**src/rtl/audio_handshake_arbiter.sv**
```systemverilog
// Round-robin arbiter sharing one 4-phase Req/Ack sample channel between N_SRC producers.
// Optional watchdog enabled by defining AUDIO_ARB_TIMEOUT_EN.
module audio_handshake_arbiter #(
  parameter int N_SRC       = 2,
  parameter int DATA_W      = 12,
  parameter int SYNC_STAGES = 2,
  parameter int TIMEOUT_CYC = 1024
) (
  input  logic                      clk,
  input  logic                      rst,
  input  logic [N_SRC-1:0]          src_valid,
  input  logic [N_SRC*DATA_W-1:0]   src_data,
  output logic [N_SRC-1:0]          src_ready,
  output logic [$clog2(N_SRC)-1:0]  grant_id,
  output logic [DATA_W-1:0]         dout,
  output logic                      Req,
  input  logic                      Ack,
  output logic                      busy,
  output logic                      timeout
);

  localparam int ID_W = $clog2(N_SRC);

  typedef enum logic [1:0] {IDLE, REQ, REL} state_t;

  state_t                 state, state_nxt;
  logic [SYNC_STAGES-1:0] ack_sync;
  logic [SYNC_STAGES-1:0] fill;
  logic                   ack_s;
  logic                   sync_ok;
  logic [ID_W-1:0]        rr;
  logic [ID_W-1:0]        win;
  logic                   any_valid;
  logic                   wd_hit;

  function automatic logic [ID_W-1:0] wrap_idx(input logic [ID_W-1:0] base, input int k);
    int s;
    s = (int'(base) + k) % N_SRC;
    return ID_W'(s);
  endfunction

  // Ack synchroniser; fill blocks grants until the chain holds real samples of Ack after reset
  always_ff @(posedge clk) begin
    if (!rst) begin
      ack_sync <= '0;
      fill     <= '0;
    end else begin
      ack_sync <= {ack_sync[SYNC_STAGES-2:0], Ack};
      fill     <= {fill[SYNC_STAGES-2:0], 1'b1};
    end
  end

  assign ack_s   = ack_sync[SYNC_STAGES-1];
  assign sync_ok = fill[SYNC_STAGES-1];

  // First valid source after the rr pointer; descending scan so the nearest one wins
  always_comb begin
    win       = '0;
    any_valid = 1'b0;
    for (int k = N_SRC; k >= 1; k--) begin
      if (src_valid[wrap_idx(rr, k)]) begin
        win       = wrap_idx(rr, k);
        any_valid = 1'b1;
      end
    end
  end

  always_comb begin
    state_nxt = state;
    src_ready = '0;
    case (state)
      IDLE: begin
        if (rst && sync_ok && !ack_s && any_valid) begin
          src_ready[win] = 1'b1;
          state_nxt      = REQ;
        end
      end
      REQ:     if (ack_s || wd_hit) state_nxt = REL;
      REL:     if (!ack_s) state_nxt = IDLE;
      default: state_nxt = IDLE;
    endcase
  end

  always_ff @(posedge clk) begin
    if (!rst) begin
      state    <= IDLE;
      Req      <= 1'b0;
      dout     <= '0;
      grant_id <= '0;
      rr       <= ID_W'(N_SRC - 1);
    end else begin
      state <= state_nxt;
      if (state == IDLE && state_nxt == REQ) begin
        Req      <= 1'b1;
        dout     <= src_data[int'(win)*DATA_W +: DATA_W];
        grant_id <= win;
        rr       <= win;
      end else if (state == REQ && state_nxt == REL) begin
        Req <= 1'b0;
      end
    end
  end

  assign busy = (state != IDLE);

`ifdef AUDIO_ARB_TIMEOUT_EN
  localparam int CNT_W = $clog2(TIMEOUT_CYC + 1);

  logic [CNT_W-1:0] wd_cnt;
  logic             timeout_q;

  // Counter restarts on every state change and parks at the limit while stuck in REL
  assign wd_hit = (state != IDLE) && (wd_cnt == CNT_W'(TIMEOUT_CYC - 1));

  always_ff @(posedge clk) begin
    if (!rst) begin
      wd_cnt    <= '0;
      timeout_q <= 1'b0;
    end else begin
      if (state == IDLE || state_nxt != state) wd_cnt <= '0;
      else if (!wd_hit)                        wd_cnt <= wd_cnt + 1'b1;
      if (wd_hit) timeout_q <= 1'b1;
    end
  end

  assign timeout = timeout_q;
`else
  assign wd_hit  = 1'b0;
  assign timeout = 1'b0;
`endif

endmodule

```
**config.mk**
```make
export PLATFORM = asap7
export DESIGN_NAME = audio_handshake_arbiter
export DESIGN_NICKNAME = d
export VERILOG_FILES = /design/src/rtl/audio_handshake_arbiter.sv
export SDC_FILE = /design/constraint.sdc
export NUM_CORES = 1
export LEC_CHECK = 0
export BUFFER_PORTS_ARGS = -buffer_cell BUFx2_ASAP7_75t_R
export CAP_MARGIN = 20
export CORE_AREA = 1 1 7.2 7.4
export CORNER = TC
export DETAILED_ROUTE_END_ITERATION = 10
export DIE_AREA = 0 0 8.2 8.4
export PLACE_DENSITY = 0.67
export REMOVE_ABC_BUFFERS = 1
export SLEW_MARGIN = 20
export SYNTH_ARGS = -nofsm -noshare
export SYNTH_HDL_FRONTEND = slang
export SYNTH_SLANG_ARGS = --single-unit
export TNS_END_PERCENT = 20
```
**constraint.sdc**
```tcl
# times in ps, capacitances in fF
create_clock -name clk -period 260 [get_ports clk]
set_input_delay 39 -clock clk [delete_from_list [all_inputs] [get_ports clk]]
set_output_delay 39 -clock clk [all_outputs]
set_load 1 [all_outputs]
```
==> Implementation_results.wiki, run 1 <==
{| class="wikitable"
! Metric !! Value
|-
| Total congestion overflow || 0
|-
| Post-route fraction of the period consumed by the critical path || 1.01
|-
| Inserted Diodes || 0
|-
| Max-cap violation count || 0
|-
| Final weighted congestion in routability-driven placement || ~0.5
|-
| Setup ws final || -1.50 ps
|-
| Iteration-0 DRC count of the detailed router || 23
|-
| Die X-Extent || just over 8 um
|-
| Number of I/O port buffers || 45
|-
| Adder and majority cell fraction of the synthesized area || 0
|-
| Final critical path time including I/O delays and setup || about 260 ps
|-
| Complex-gate fraction of the synthesized area || 0.284
|-
| M2 Routed Length || between 100 and 150 um
|-
| Global-route track usage on M3 || 0.113
|-
| Via count of the first global-routing pass || around 1,300
|-
| Kind of end point of the critical path || primary output
|-
| Startpoint kind of the worst setup timing path || register
|-
| Largest net degree at the start of global routing || 21
|-
| Via Count || 1,158
|-
| Sequential area share after synthesis || 0.420
|-
| Floorplan Core Area || 38.2 um^2
|-
| Worst Tran Pin Value || about 59 ps
|-
| Number of hold-repair buffers added at the cts stage || 0
|-
| Setup TNS || -2.87 ps
|-
| Final nets || between 200 and 250
|-
| Maximum level of the CTS H-tree || 1
|-
| Average wire length per cell after detail routing || 1.42 um
|-
| Post-placement setup slack || ~21 ps
|-
| Cell types with the largest area share after synthesis || DFFHQNx1, OA21x2, AND2x2
|-
| Slew Limit Fails || 0
|-
| CTS clock-pin slew for the worst setup and hold paths || ~34 ps
|-
| Synth-to-layout area growth || 35.0%
|-
| Fraction of layout cells with a size suffix above 1 || 0.620
|-
| Number of buffers and inverters on the critical path || 1
|-
| Post-route ant nets || 0
|-
| # IOs || 47
|-
| Post-synth top area share || 0.420
|-
| Cell type with the highest aggregate area in the netlist || DFFHQNx1
|-
| Root buffer cell || BUFx2
|-
| Outcome || finished with violations
|-
| Starting density of the core || 0.382
|-
| Rel. slew slack || 0.816
|-
| Number of buffers inserted during clock tree synthesis || 3
|-
| Pwr/cell area || 9280 nW/um^2
|-
| M4 track utilization from global routing || 0.0282
|-
| Worst clock skew || 3.00 ps
|-
| Synthesized area per cell || ~0.12 um^2
|-
| Longest Clk Path Bufs || 2
|-
| Synthesized netlist cell count || around 120
|-
| Xor and xnor area share after synthesis || 0.0110
|-
| Critical path fanouts, max || 4
|-
| Min-delay worst type || in -> reg
|-
| Crit path max-delay cell type || DFFHQNx1
|-
| Data required time at the worst endpoint || 221 ps
|-
| Dominant combinational cell family by area after synthesis || compound AO/OA/AOI/OAI gates
|-
| Standard-cell rows || 23
|-
| HPWL reported at the end of detailed placement || between 200 and 250 um
|-
| Average via count per standard cell || 5.34
|-
| Wire length of the first global-routing pass || around 500 um
|-
| Chip height || 8.40 um
|-
| Largest stage delay on the critical path || 61 ps
|-
| Simple-gate portion of the synthesized area || 0.178
|-
| Routed M4 length || a little under 30 um
|-
| Hold Fails Final Rpt || 0
|-
| Final setup violation count || 2
|-
| Later-pin clock latency in the skew report || between 40 and 50 ps
|-
| Global routing M2 resource utilization || 0.105
|-
| Wire length on M3 || between 100 and 150 um
|-
| Number of sinks handled by clock tree synthesis || 21
|-
| Leakage power total || just under 0.02 uW
|-
| Data arrival at the endpoint of the critical path || ~220 ps
|-
| Area enclosed by the die boundary || between 60 and 70 um^2
|-
| RSZ-0062 raised after global routing || yes
|-
| Number of library cell types mapped by synthesis || 16
|-
| Class of the most critical setup path || reg -> out
|-
| Cell-by-cell trace of the critical path || AND3x1 -> AND4x2 -> AND2x2 -> BUFx3
|-
| Family with the most delay on the worst path || simple AND/OR/NAND/NOR gates
|-
| Length of the first detailed-routing pass in iterations || 2
|-
| TritonCTS clock tree || done
|-
| Most heavily used metal layer in global routing || M3
|-
| Achievable frequency || between 3 and 4 GHz
|-
| Failing checks || setup timing
|-
| Warnings, synthesis || 1
|-
| Post-synthesis register bit count || 21
|-
| DRC errors left || 0
|-
| Summed instance area of the synthesized netlist || approximately 15 um^2
|-
| Post-detailed-routing wire length || 308 um
|-
| Aggregate global-route resource usage || 0.0584
|-
| Worst ir drop on vdd || about 3 mV
|}
-- cell usage after synthesis --
master and count:
OA21x2 26, DFFHQNx1 21, INVx1 20, AND2x2 19, AO21x1 13, BUFx2 5, AND3x1 3, OAI21x1 3
BUFx6f 2, NAND2x1 2, OR2x2 2, AND4x2 1, NOR2x1 1, OR5x1 1, TIELOx1 1, XOR2x2 1
-- cell families (layout without fill, tap and decap cells) --
kind of cell | Yosys count | after routing
compound gates | 42 | 42
simple gates | 29 | 29
buf+inv | 27 | 77
flops | 21 | 21
other cells | 1 | 1
xor+xnor | 1 | 1
-- flip-flops by register name (all words and copies together), names as in the netlist --
register / flops
dout: 12
ack_sync: 2
fill: 2
state: 2
Req: 1
grant_id: 1
rr: 1
-- layer usage --
metal  up-vias  part of all wire
M7           -                 0
M6           0                 0
M5           0              0.13
M4          31             0.094
M3          73              0.43
M2         571              0.35
M1         483                 -
-- layout by cell type (no fill, tap or decap), drive strengths merged --
| master | instances |
|---|---|
| OAI21 | 3 |
| OA21 | 26 |
| AND2 | 19 |
| TIELO | 1 |
| NAND2 | 2 |
| XOR2 | 1 |
| AO21 | 13 |
| BUF | 57 |
| OR5 | 1 |
| NOR2 | 1 |
| INV | 20 |
| AND4 | 1 |
| AND3 | 3 |
| OR2 | 2 |
| DFFHQN | 21 |
-- power by group --
part	internal [uW]	total [uW]	switching (uW)	leakage [uW]
combinational	21.5	36.6	15.1	0.0149
clock	15.7	44.1	28.4	0.000273
sequential	100	102	1.92	0.00467
total	137	183	45.4	0.0198
-- metrics by stage --
step | instance area, um^2 | power [uW] | std cells | hold slack (ps) | utilization
3_3_place_gp | 19.0 | 141 | 210 | 60.5 | 0.497
2_1_floorplan | 13.9 | 126 | 114 | 28.4 | -
3_5_place_dp | 19.0 | 142 | 210 | 61.4 | 0.497
5_1_grt | 19.7 | 188 | 217 | 2.23 | 0.515
6_report | 19.7 | 183 | 217 | 5.34 | 0.515
4_1_cts | 19.7 | 184 | 217 | 4.69 | 0.515
-- layout make-up --
cell class,instances,area [um^2]
well taps,46,1.34
flip-flops and latches,21,6.12
repair buffers,53,4.07
multi-input cells,72,6.95
tie cells,1,0.0437
clock buffers,4,0.292
fillers,211,18.5
inverters,20,0.875
-- path summary, 6_finish.rpt --
kind,startpoint,to,slack (ps),cells past startpoint
worst max-delay path,state[1],src_ready[0],-1,4
worst min-delay path,Ack,ack_sync[0],5,2
worst max register to register,state[1],dout[2],25,6
worst min register to register,fill[0],fill[1],60,2
-- what timing repair did --
item,4_1_cts,5_1_grt
setup buffers,3,0
pin swaps,2,0
setup endpoints to repair,2,2
gates resized for setup,4,0
Power figures use the tool's default switching activity.
==> inputs of run 2 (changes only) <==
--- a/config.mk
+++ b/config.mk
@@ -7,11 +7,10 @@
 export LEC_CHECK = 0
 export BUFFER_PORTS_ARGS = -buffer_cell BUFx2_ASAP7_75t_R
 export CAP_MARGIN = 20
-export CORE_AREA = 1 1 7.2 7.4
+export CORE_AREA = 1 1 7.6 7.8
 export CORNER = TC
 export DETAILED_ROUTE_END_ITERATION = 10
-export DIE_AREA = 0 0 8.2 8.4
-export PLACE_DENSITY = 0.67
+export DIE_AREA = 0 0 8.6 8.8
 export REMOVE_ABC_BUFFERS = 1
 export SLEW_MARGIN = 20
 export SYNTH_ARGS = -nofsm -noshare
==> run 2 against run 1 <==
Effect of this change:
- the flow now finishes without violations
- clock-buffer cell count did not move
- critical path depth did not move
- fmax rose by 1.2%
- sequential share of layout area fell by 0.25 points
- largest power group unchanged
- non-clock buffer count rose by 1
- setup slack improved by 3.0 ps
- via count fell by 4.0%
- sequential cell count did not move
- cell count rose by 1.4%
- wire length fell by 0.97%
- first-iteration DRC count fell by 61%
==> Implementation_results.wiki, run 2 (synthesis gave the netlist of run 1 again) <==
{| class="wikitable"
! Metric !! Value
|-
| Outcome || complete, no violations (was finished with violations)
|-
| Worst reg2reg path startpoint || state[1] (unchanged)
|-
| Number of cells in the finished layout apart from fillers || 220 (was 217)
|-
| Global routing M2 resource utilization || 0.0988 (was 0.105)
|-
| Post-route fraction of the period consumed by the critical path || 0.994 (was 1.01)
|-
| Final setup violation count || 0 (was 2)
|-
| Average wire length per cell after detail routing || 1.39 um (was 1.42 um)
|-
| Most heavily used metal layer in global routing || M2 (was M3)
|-
| Rel. slew slack || 0.754 (was 0.816)
|-
| Critical Path Start || ack_sync[1] (was state[1])
|-
| Setup TNS || 0 ps (was -2.87 ps)
|-
| Final critical path time including I/O delays and setup || 259 ps (was 261 ps)
|-
| Hold Path Sink || ack_sync[0] (unchanged)
|-
| M4 track utilization from global routing || 0.0349 (was 0.0282)
|-
| Average via count per standard cell || 5.05 (was 5.34)
|-
| Startpoint kind of the worst setup timing path || register (unchanged)
|-
| Hold Fails Final Rpt || 0 (unchanged)
|-
| Post-detailed-routing wire length || 305 um (was 308 um)
|-
| Final nets || 202 (was 201)
|-
| Length of the first detailed-routing pass in iterations || 2 (unchanged)
|-
| Worst flop-to-flop path endpoint || dout[1] (was dout[2])
|-
| Inserted Diodes || 0 (unchanged)
|-
| Min-delay worst type || in -> reg (unchanged)
|-
| Chip height || 8.80 um (was 8.40 um)
|-
| Via count of the first global-routing pass || 1,159 (was 1,268)
|-
| Global-route track usage on M3 || 0.0907 (was 0.113)
|-
| Standard-cell rows || 24 (was 23)
|-
| Fraction of layout cells with a size suffix above 1 || 0.628 (was 0.620)
|-
| Family with the most delay on the worst path || simple AND/OR/NAND/NOR gates (unchanged)
|-
| Cell-by-cell trace of the critical path || AND3x1 -> AND4x2 -> AND2x2 -> BUFx3 (unchanged)
|-
| Launch instance of the worst min-delay path || Ack (unchanged)
|-
| Commonest non-fill, non-tap cells in the layout || BUFx2, OA21x2, DFFHQNx1 (unchanged)
|-
| Critical path fanouts, max || 4 (unchanged)
|-
| Longest Clk Path Bufs || 2 (unchanged)
|-
| TritonCTS clock tree || done (unchanged)
|-
| Aggregate global-route resource usage || 0.0516 (was 0.0584)
|-
| # IOs || 47 (unchanged)
|-
| Leakage power total || 0.0200 uW (was 0.0198 uW)
|-
| Later-pin clock latency in the skew report || 46 ps (about the same)
|-
| RSZ-0062 raised after global routing || yes (unchanged)
|-
| Starting density of the core || 0.345 (was 0.382)
|-
| Class of the most critical setup path || reg -> out (unchanged)
|-
| Worst reg-to-reg setup slack || 15 ps (was 25 ps)
|-
| Post-route ant nets || 0 (unchanged)
|-
| Achievable frequency || 3.87 GHz (was 3.82 GHz)
|-
| Worst ir drop on vdd || 1.71 mV (was 3.03 mV)
|-
| Root buffer cell || BUFx2 (unchanged)
|-
| Max-cap violation count || 0 (unchanged)
|-
| Number of sinks handled by clock tree synthesis || 21 (unchanged)
|-
| Number of cells after detailed placement || 212 (was 210)
|-
| Data required time at the worst endpoint || 221 ps (about the same)
|-
| Slew Limit Fails || 0 (unchanged)
|-
| Register with the highest flop count || dout (unchanged)
|-
| Post-Route Utilization || 0.469 (was 0.515)
|-
| Most common cell after layout, fill and taps aside || BUFx2 (unchanged)
|-
| Number of buffers inserted during clock tree synthesis || 3 (unchanged)
|-
| Pwr/cell area || 9230 nW/um^2 (was 9280 nW/um^2)
|-
| Final weighted congestion in routability-driven placement || 0.489 (was 0.502)
|-
| DRC errors left || 0 (unchanged)
|-
| Number of flip-flops in the largest register || 12 (unchanged)
|-
| Floorplan Core Area || 42.3 um^2 (was 38.2 um^2)
|-
| Via Count || 1,112 (was 1,158)
|-
| Data arrival at the endpoint of the critical path || 220 ps (was 223 ps)
|-
| Worst Tran Pin Value || 78.8 ps (was 58.8 ps)
|-
| Length in cells of the worst reg-to-reg path || 6 (unchanged)
|-
| Worst clock skew || 2.29 ps (was 3.00 ps)
|-
| CTS clock-pin slew for the worst setup and hold paths || 34 ps (about the same)
|-
| Number of I/O port buffers || 45 (unchanged)
|-
| Maximum level of the CTS H-tree || 1 (unchanged)
|-
| Total congestion overflow || 0 (unchanged)
|-
| Hold path depth || 2 (unchanged)
|-
| Kind of end point of the critical path || primary output (unchanged)
|-
| Die X-Extent || 8.60 um (was 8.20 um)
|-
| Number of hold-repair buffers added at the cts stage || 0 (unchanged)
|-
| Area enclosed by the die boundary || 75.7 um^2 (was 68.9 um^2)
|-
| Largest stage delay on the critical path || 60 ps (was 61 ps)
|-
| Iteration-0 DRC count of the detailed router || 9 (was 23)
|-
| HPWL reported at the end of detailed placement || 244 um (was 250 um)
|-
| Wire length of the first global-routing pass || 487 um (was 502 um)
|-
| Synth-to-layout area growth || 36.1% (was 35.0%)
|-
| Fill cells || 235 (was 211)
|-
| Number of buffers and inverters on the critical path || 1 (unchanged)
|-
| Crit path max-delay cell type || DFFHQNx1 (unchanged)
|-
| Largest net degree at the start of global routing || 15 (was 21)
|}
run 2: worst reg2reg max path, delay by kind of cell (launching register included):
| family | cells | stage delay, ps |
|---|---|---|
| buffers and inverters | 2 | 40 |
| flip-flops | 1 | 60 |
| AND/OR/NAND/NOR | 2 | 90 |
| AO/OA/AOI/OAI | 2 | 57 |
run 2: stage by stage:
| step | hold slack [ps] | setup slack [ps] | power (uW) | area (um^2) |
|---|---|---|---|---|
| finish | 5.04 | 1.48 | 183 | 19.9 |
| global route | 1.30 | -7.74 | 189 | 19.9 |
| CTS | 3.20 | -0.825 | 184 | 19.8 |
| detailed placement | 61.3 | 17.7 | 142 | 19.1 |
| global placement | 61.2 | 20.9 | 142 | 19.1 |
| floorplan | 28.4 | 32.0 | 126 | 13.9 |
run 2: layer usage:
layer / wire (um) / up-vias
M3: 122 / 71
M4: 37 / 24
M1: - / 485
M2: 118 / 532
M7: 0 / -
M5: 26 / 0
M6: 0 / 0
run 2: cell type report:
| cell class | instances | area [um^2] | share of cell area |
|---|---|---|---|
| Tie cell | 1 | 0.0437 | 0.00220 |
| Clock buffer | 4 | 0.292 | 0.0147 |
| Multi-Input combinational cell | 72 | 6.97 | 0.351 |
| Timing Repair Buffer | 54 | 4.16 | 0.209 |
| Tap cell | 48 | 1.40 | 0.0705 |
| Inverter | 20 | 0.875 | 0.0441 |
| Sequential cell | 21 | 6.12 | 0.308 |
run 2: what timing repair did:
action	CTS	global route
pin swaps	2	1
gates resized for setup	4	1
endpoints found under the setup margin	2	14
endpoints found under the hold margin	0	0
setup buffers	3	1
run 2: worst max-delay path by stage:
stage	end	cells past startpoint
3_5_place_dp	grant_id	5
2_1_floorplan	grant_id	4
4_1_cts	src_ready[0]	4
5_1_grt	src_ready[0]	4
6_report	src_ready[0]	4
3_3_place_gp	dout[3]	6
run 2: report_power, final:
part / switching [uW] / internal, uW / total (uW)
registers: 1.91 / 100 / 102
clock network: 28.8 / 15.7 / 44.6
logic: 15.0 / 21.7 / 36.7
total: 45.8 / 138 / 183
==> inputs of run 3 (changes only) <==
--- a/config.mk
+++ b/config.mk
@@ -7,10 +7,11 @@
 export LEC_CHECK = 0
 export BUFFER_PORTS_ARGS = -buffer_cell BUFx2_ASAP7_75t_R
 export CAP_MARGIN = 20
-export CORE_AREA = 1 1 7.6 7.8
+export CORE_AREA = 1 1 6.7 6.9
 export CORNER = TC
 export DETAILED_ROUTE_END_ITERATION = 10
-export DIE_AREA = 0 0 8.6 8.8
+export DIE_AREA = 0 0 7.7 7.9
+export PLACE_DENSITY = 0.76
 export REMOVE_ABC_BUFFERS = 1
 export SLEW_MARGIN = 20
 export SYNTH_ARGS = -nofsm -noshare
==> run 3 against run 2 <==
Effect of this change:
- the flow now finishes with violations (setup timing)
- setup slack got worse by 2.3 ps
- cell count is 3.2% lower
- wire length shrank 5.9%
- critical path depth unchanged
- combinational power barely moved
- sequential share of layout area up 0.44 points
- fmax down 0.87%
- critical path type unchanged
==> Implementation_results.wiki, run 3 (synthesis gave the netlist of run 1 again) <==
{| class="wikitable"
! Metric !! Value
|-
| Outcome || finished with violations (was complete, no violations)
|-
| Failing checks || setup timing
|-
| Number of flip-flops in the largest register || 12 (unchanged)
|-
| Overall power of the completed layout || 182 uW (was 183 uW)
|-
| Post-route ant nets || 0 (unchanged)
|-
| Via count of the first global-routing pass || 1,175 (was 1,159)
|-
| Average wire length per cell after detail routing || 1.35 um (was 1.39 um)
|-
| Length of the first detailed-routing pass in iterations || 2 (unchanged)
|-
| TritonCTS clock tree || done (unchanged)
|-
| Hold_ws || 5.53 ps (was 5.04 ps)
|-
| Startpoint kind of the worst setup timing path || register (unchanged)
|-
| Largest stage delay on the critical path || 60 ps (about the same)
|-
| Setup ws final || -0.791 ps (was 1.48 ps)
|-
| Post-route cell area || 19.6 um^2 (was 19.9 um^2)
|-
| Root buffer cell || BUFx2 (unchanged)
|-
| Number of I/O port buffers || 45 (unchanged)
|-
| Area enclosed by the die boundary || 60.8 um^2 (was 75.7 um^2)
|-
| Worst Tran Pin Value || 103 ps (was 78.8 ps)
|-
| Via Count || 1,140 (was 1,112)
|-
| Setup TNS || -0.791 ps (was 0 ps)
|-
| Wire length of the first global-routing pass || 459 um (was 487 um)
|-
| Final critical path time including I/O delays and setup || 261 ps (was 259 ps)
|-
| Chip height || 7.90 um (was 8.80 um)
|-
| Cell-by-cell trace of the critical path || AND3x1 -> AND4x2 -> AND2x2 -> BUFx3 (unchanged)
|-
| Iteration-0 DRC count of the detailed router || 12 (was 9)
|-
| Later-pin clock latency in the skew report || 46 ps (about the same)
|-
| Min-delay worst type || in -> reg (unchanged)
|-
| Floorplan Core Area || 32.1 um^2 (was 42.3 um^2)
|-
| Final setup violation count || 1 (was 0)
|-
| Pwr/cell area || 9290 nW/um^2 (was 9230 nW/um^2)
|-
| Number of hold-repair buffers added at the cts stage || 0 (unchanged)
|-
| Post-route fraction of the period consumed by the critical path || 1.00 (was 0.994)
|-
| Synth-to-layout area growth || 34.2% (was 36.1%)
|-
| CTS clock-pin slew for the worst setup and hold paths || 34 ps (about the same)
|-
| Post-detailed-routing wire length || 287 um (was 305 um)
|-
| Hold Fails Final Rpt || 0 (unchanged)
|-
| Number of cells after detailed placement || 206 (was 212)
|-
| Fill cells || 190 (was 235)
|-
| Longest Clk Path Bufs || 2 (unchanged)
|-
| Crit path max-delay cell type || DFFHQNx1 (unchanged)
|-
| Kind of end point of the critical path || primary output (unchanged)
|-
| Rel. slew slack || 0.677 (was 0.754)
|-
| Most common cell after layout, fill and taps aside || BUFx2 (unchanged)
|-
| Sequential share of power || 0.561 (was 0.556)
|-
| Number of sinks handled by clock tree synthesis || 21 (unchanged)
|-
| Inserted Diodes || 0 (unchanged)
|-
| Fraction of layout cells with a size suffix above 1 || 0.620 (was 0.628)
|-
| Worst ir drop on vdd || 5.61 mV (was 1.71 mV)
|-
| Clock network fraction of design power || 0.238 (was 0.243)
|-
| Maximum level of the CTS H-tree || 1 (unchanged)
|-
| Commonest non-fill, non-tap cells in the layout || BUFx2, OA21x2, DFFHQNx1 (unchanged)
|-
| Max-cap violation count || 0 (unchanged)
|-
| HPWL reported at the end of detailed placement || 231 um (was 244 um)
|-
| Data arrival at the endpoint of the critical path || 222 ps (was 220 ps)
|-
| Standard-cell rows || 21 (was 24)
|-
| Net switching power || 44.5 uW (was 45.8 uW)
|-
| Leakage power total || 0.0198 uW (was 0.0200 uW)
|-
| Critical path fanouts, max || 4 (unchanged)
|-
| Number of cells in the finished layout apart from fillers || 213 (was 220)
|-
| # IOs || 47 (unchanged)
|-
| Comb pwr share || 0.201 (was 0.200)
|-
| Slew Limit Fails || 0 (unchanged)
|-
| Register with the highest flop count || dout (unchanged)
|-
| Data required time at the worst endpoint || 221 ps (about the same)
|-
| Total congestion overflow || 0 (unchanged)
|-
| Worst clock skew || 3.78 ps (was 2.29 ps)
|-
| Number of buffers inserted during clock tree synthesis || 3 (unchanged)
|-
| Average via count per standard cell || 5.35 (was 5.05)
|-
| Register area || 6.12 um^2 (unchanged)
|-
| Internal || 137 uW (was 138 uW)
|-
| Final nets || 201 (was 202)
|-
| RSZ-0062 raised after global routing || yes (unchanged)
|-
| Starting density of the core || 0.454 (was 0.345)
|-
| Class of the most critical setup path || reg -> out (unchanged)
|-
| Cell area after placement || 18.9 um^2 (was 19.1 um^2)
|-
| Switching power share of the total || 0.244 (was 0.250)
|-
| Die X-Extent || 7.70 um (was 8.60 um)
|-
| Largest net degree at the start of global routing || 15 (unchanged)
|-
| DRC errors left || 0 (unchanged)
|-
| Aggregate global-route resource usage || 0.0593 (was 0.0516)
|-
| Multi-input gate area in the final layout || 6.95 um^2 (was 6.97 um^2)
|-
| Achievable frequency || 3.83 GHz (was 3.87 GHz)
|-
| Final weighted congestion in routability-driven placement || 0.475 (was 0.489)
|}
[run 3: what timing repair did]
| item | 4_1_cts | 5_1_grt |
|---|---|---|
| endpoints found under the hold margin | 0 | 0 |
| pin swaps | 2 | 1 |
| endpoints found under the setup margin | 2 | 2 |
| setup buffers | 2 | 1 |
| resized for setup | 3 | 1 |
[run 3: area by class of cell]
type,instances,area share
Clock buffer,4,0.0149
Inverter,20,0.0447
Multi-Input combinational cell,72,0.355
Sequential cell,21,0.313
Tap cell,42,0.0625
Tie cell,1,0.00223
Timing Repair Buffer,53,0.208
[run 3: power by group through the flow]
stage,combinational (uW),clock (uW),sequential (uW)
3_3_place_gp,35.3,0,106
5_1_grt,38.5,46.6,102
3_5_place_dp,35.5,0,106
2_1_floorplan,19.8,0,106
4_1_cts,36.3,44.1,102
6_report,36.6,43.4,102
[run 3: routing by layer]
layer	GRT usage	routed length (um)	up-vias
M4	0.0191	25	30
M1	-	-	483
M5	0.0368	30	0
M2	0.116	107	562
M6	0	0	0
M3	0.119	124	65
M7	0	0	-
[run 3: worst paths after layout]
kind              startpoint            to  slack (ps)  cells after the start
hold reg to reg      fill[0]       fill[1]          58                      2
setup / recovery    state[1]  src_ready[0]        -0.8                      4
setup reg to reg    state[1]      dout[10]          16                      5
hold / removal           Ack   ack_sync[0]           6                      2
[run 3: worst max-delay path: cells and delay by family (launching register included)]
| family | cells | cell delay, ps |
|---|---|---|
| and+or+nand+nor | 3 | 98 |
| buffers and inverters | 1 | 17 |
| DFF | 1 | 60 |
[run 3: through the flow]
| stage | util | setup slack, ps |
|---|---|---|
| floorplan | - | 32.0 |
| global placement | 0.587 | 22.1 |
| detailed placement | 0.587 | 20.4 |
| CTS | 0.605 | 0.435 |
| global route | 0.609 | -7.02 |
| finish | 0.609 | -0.791 |
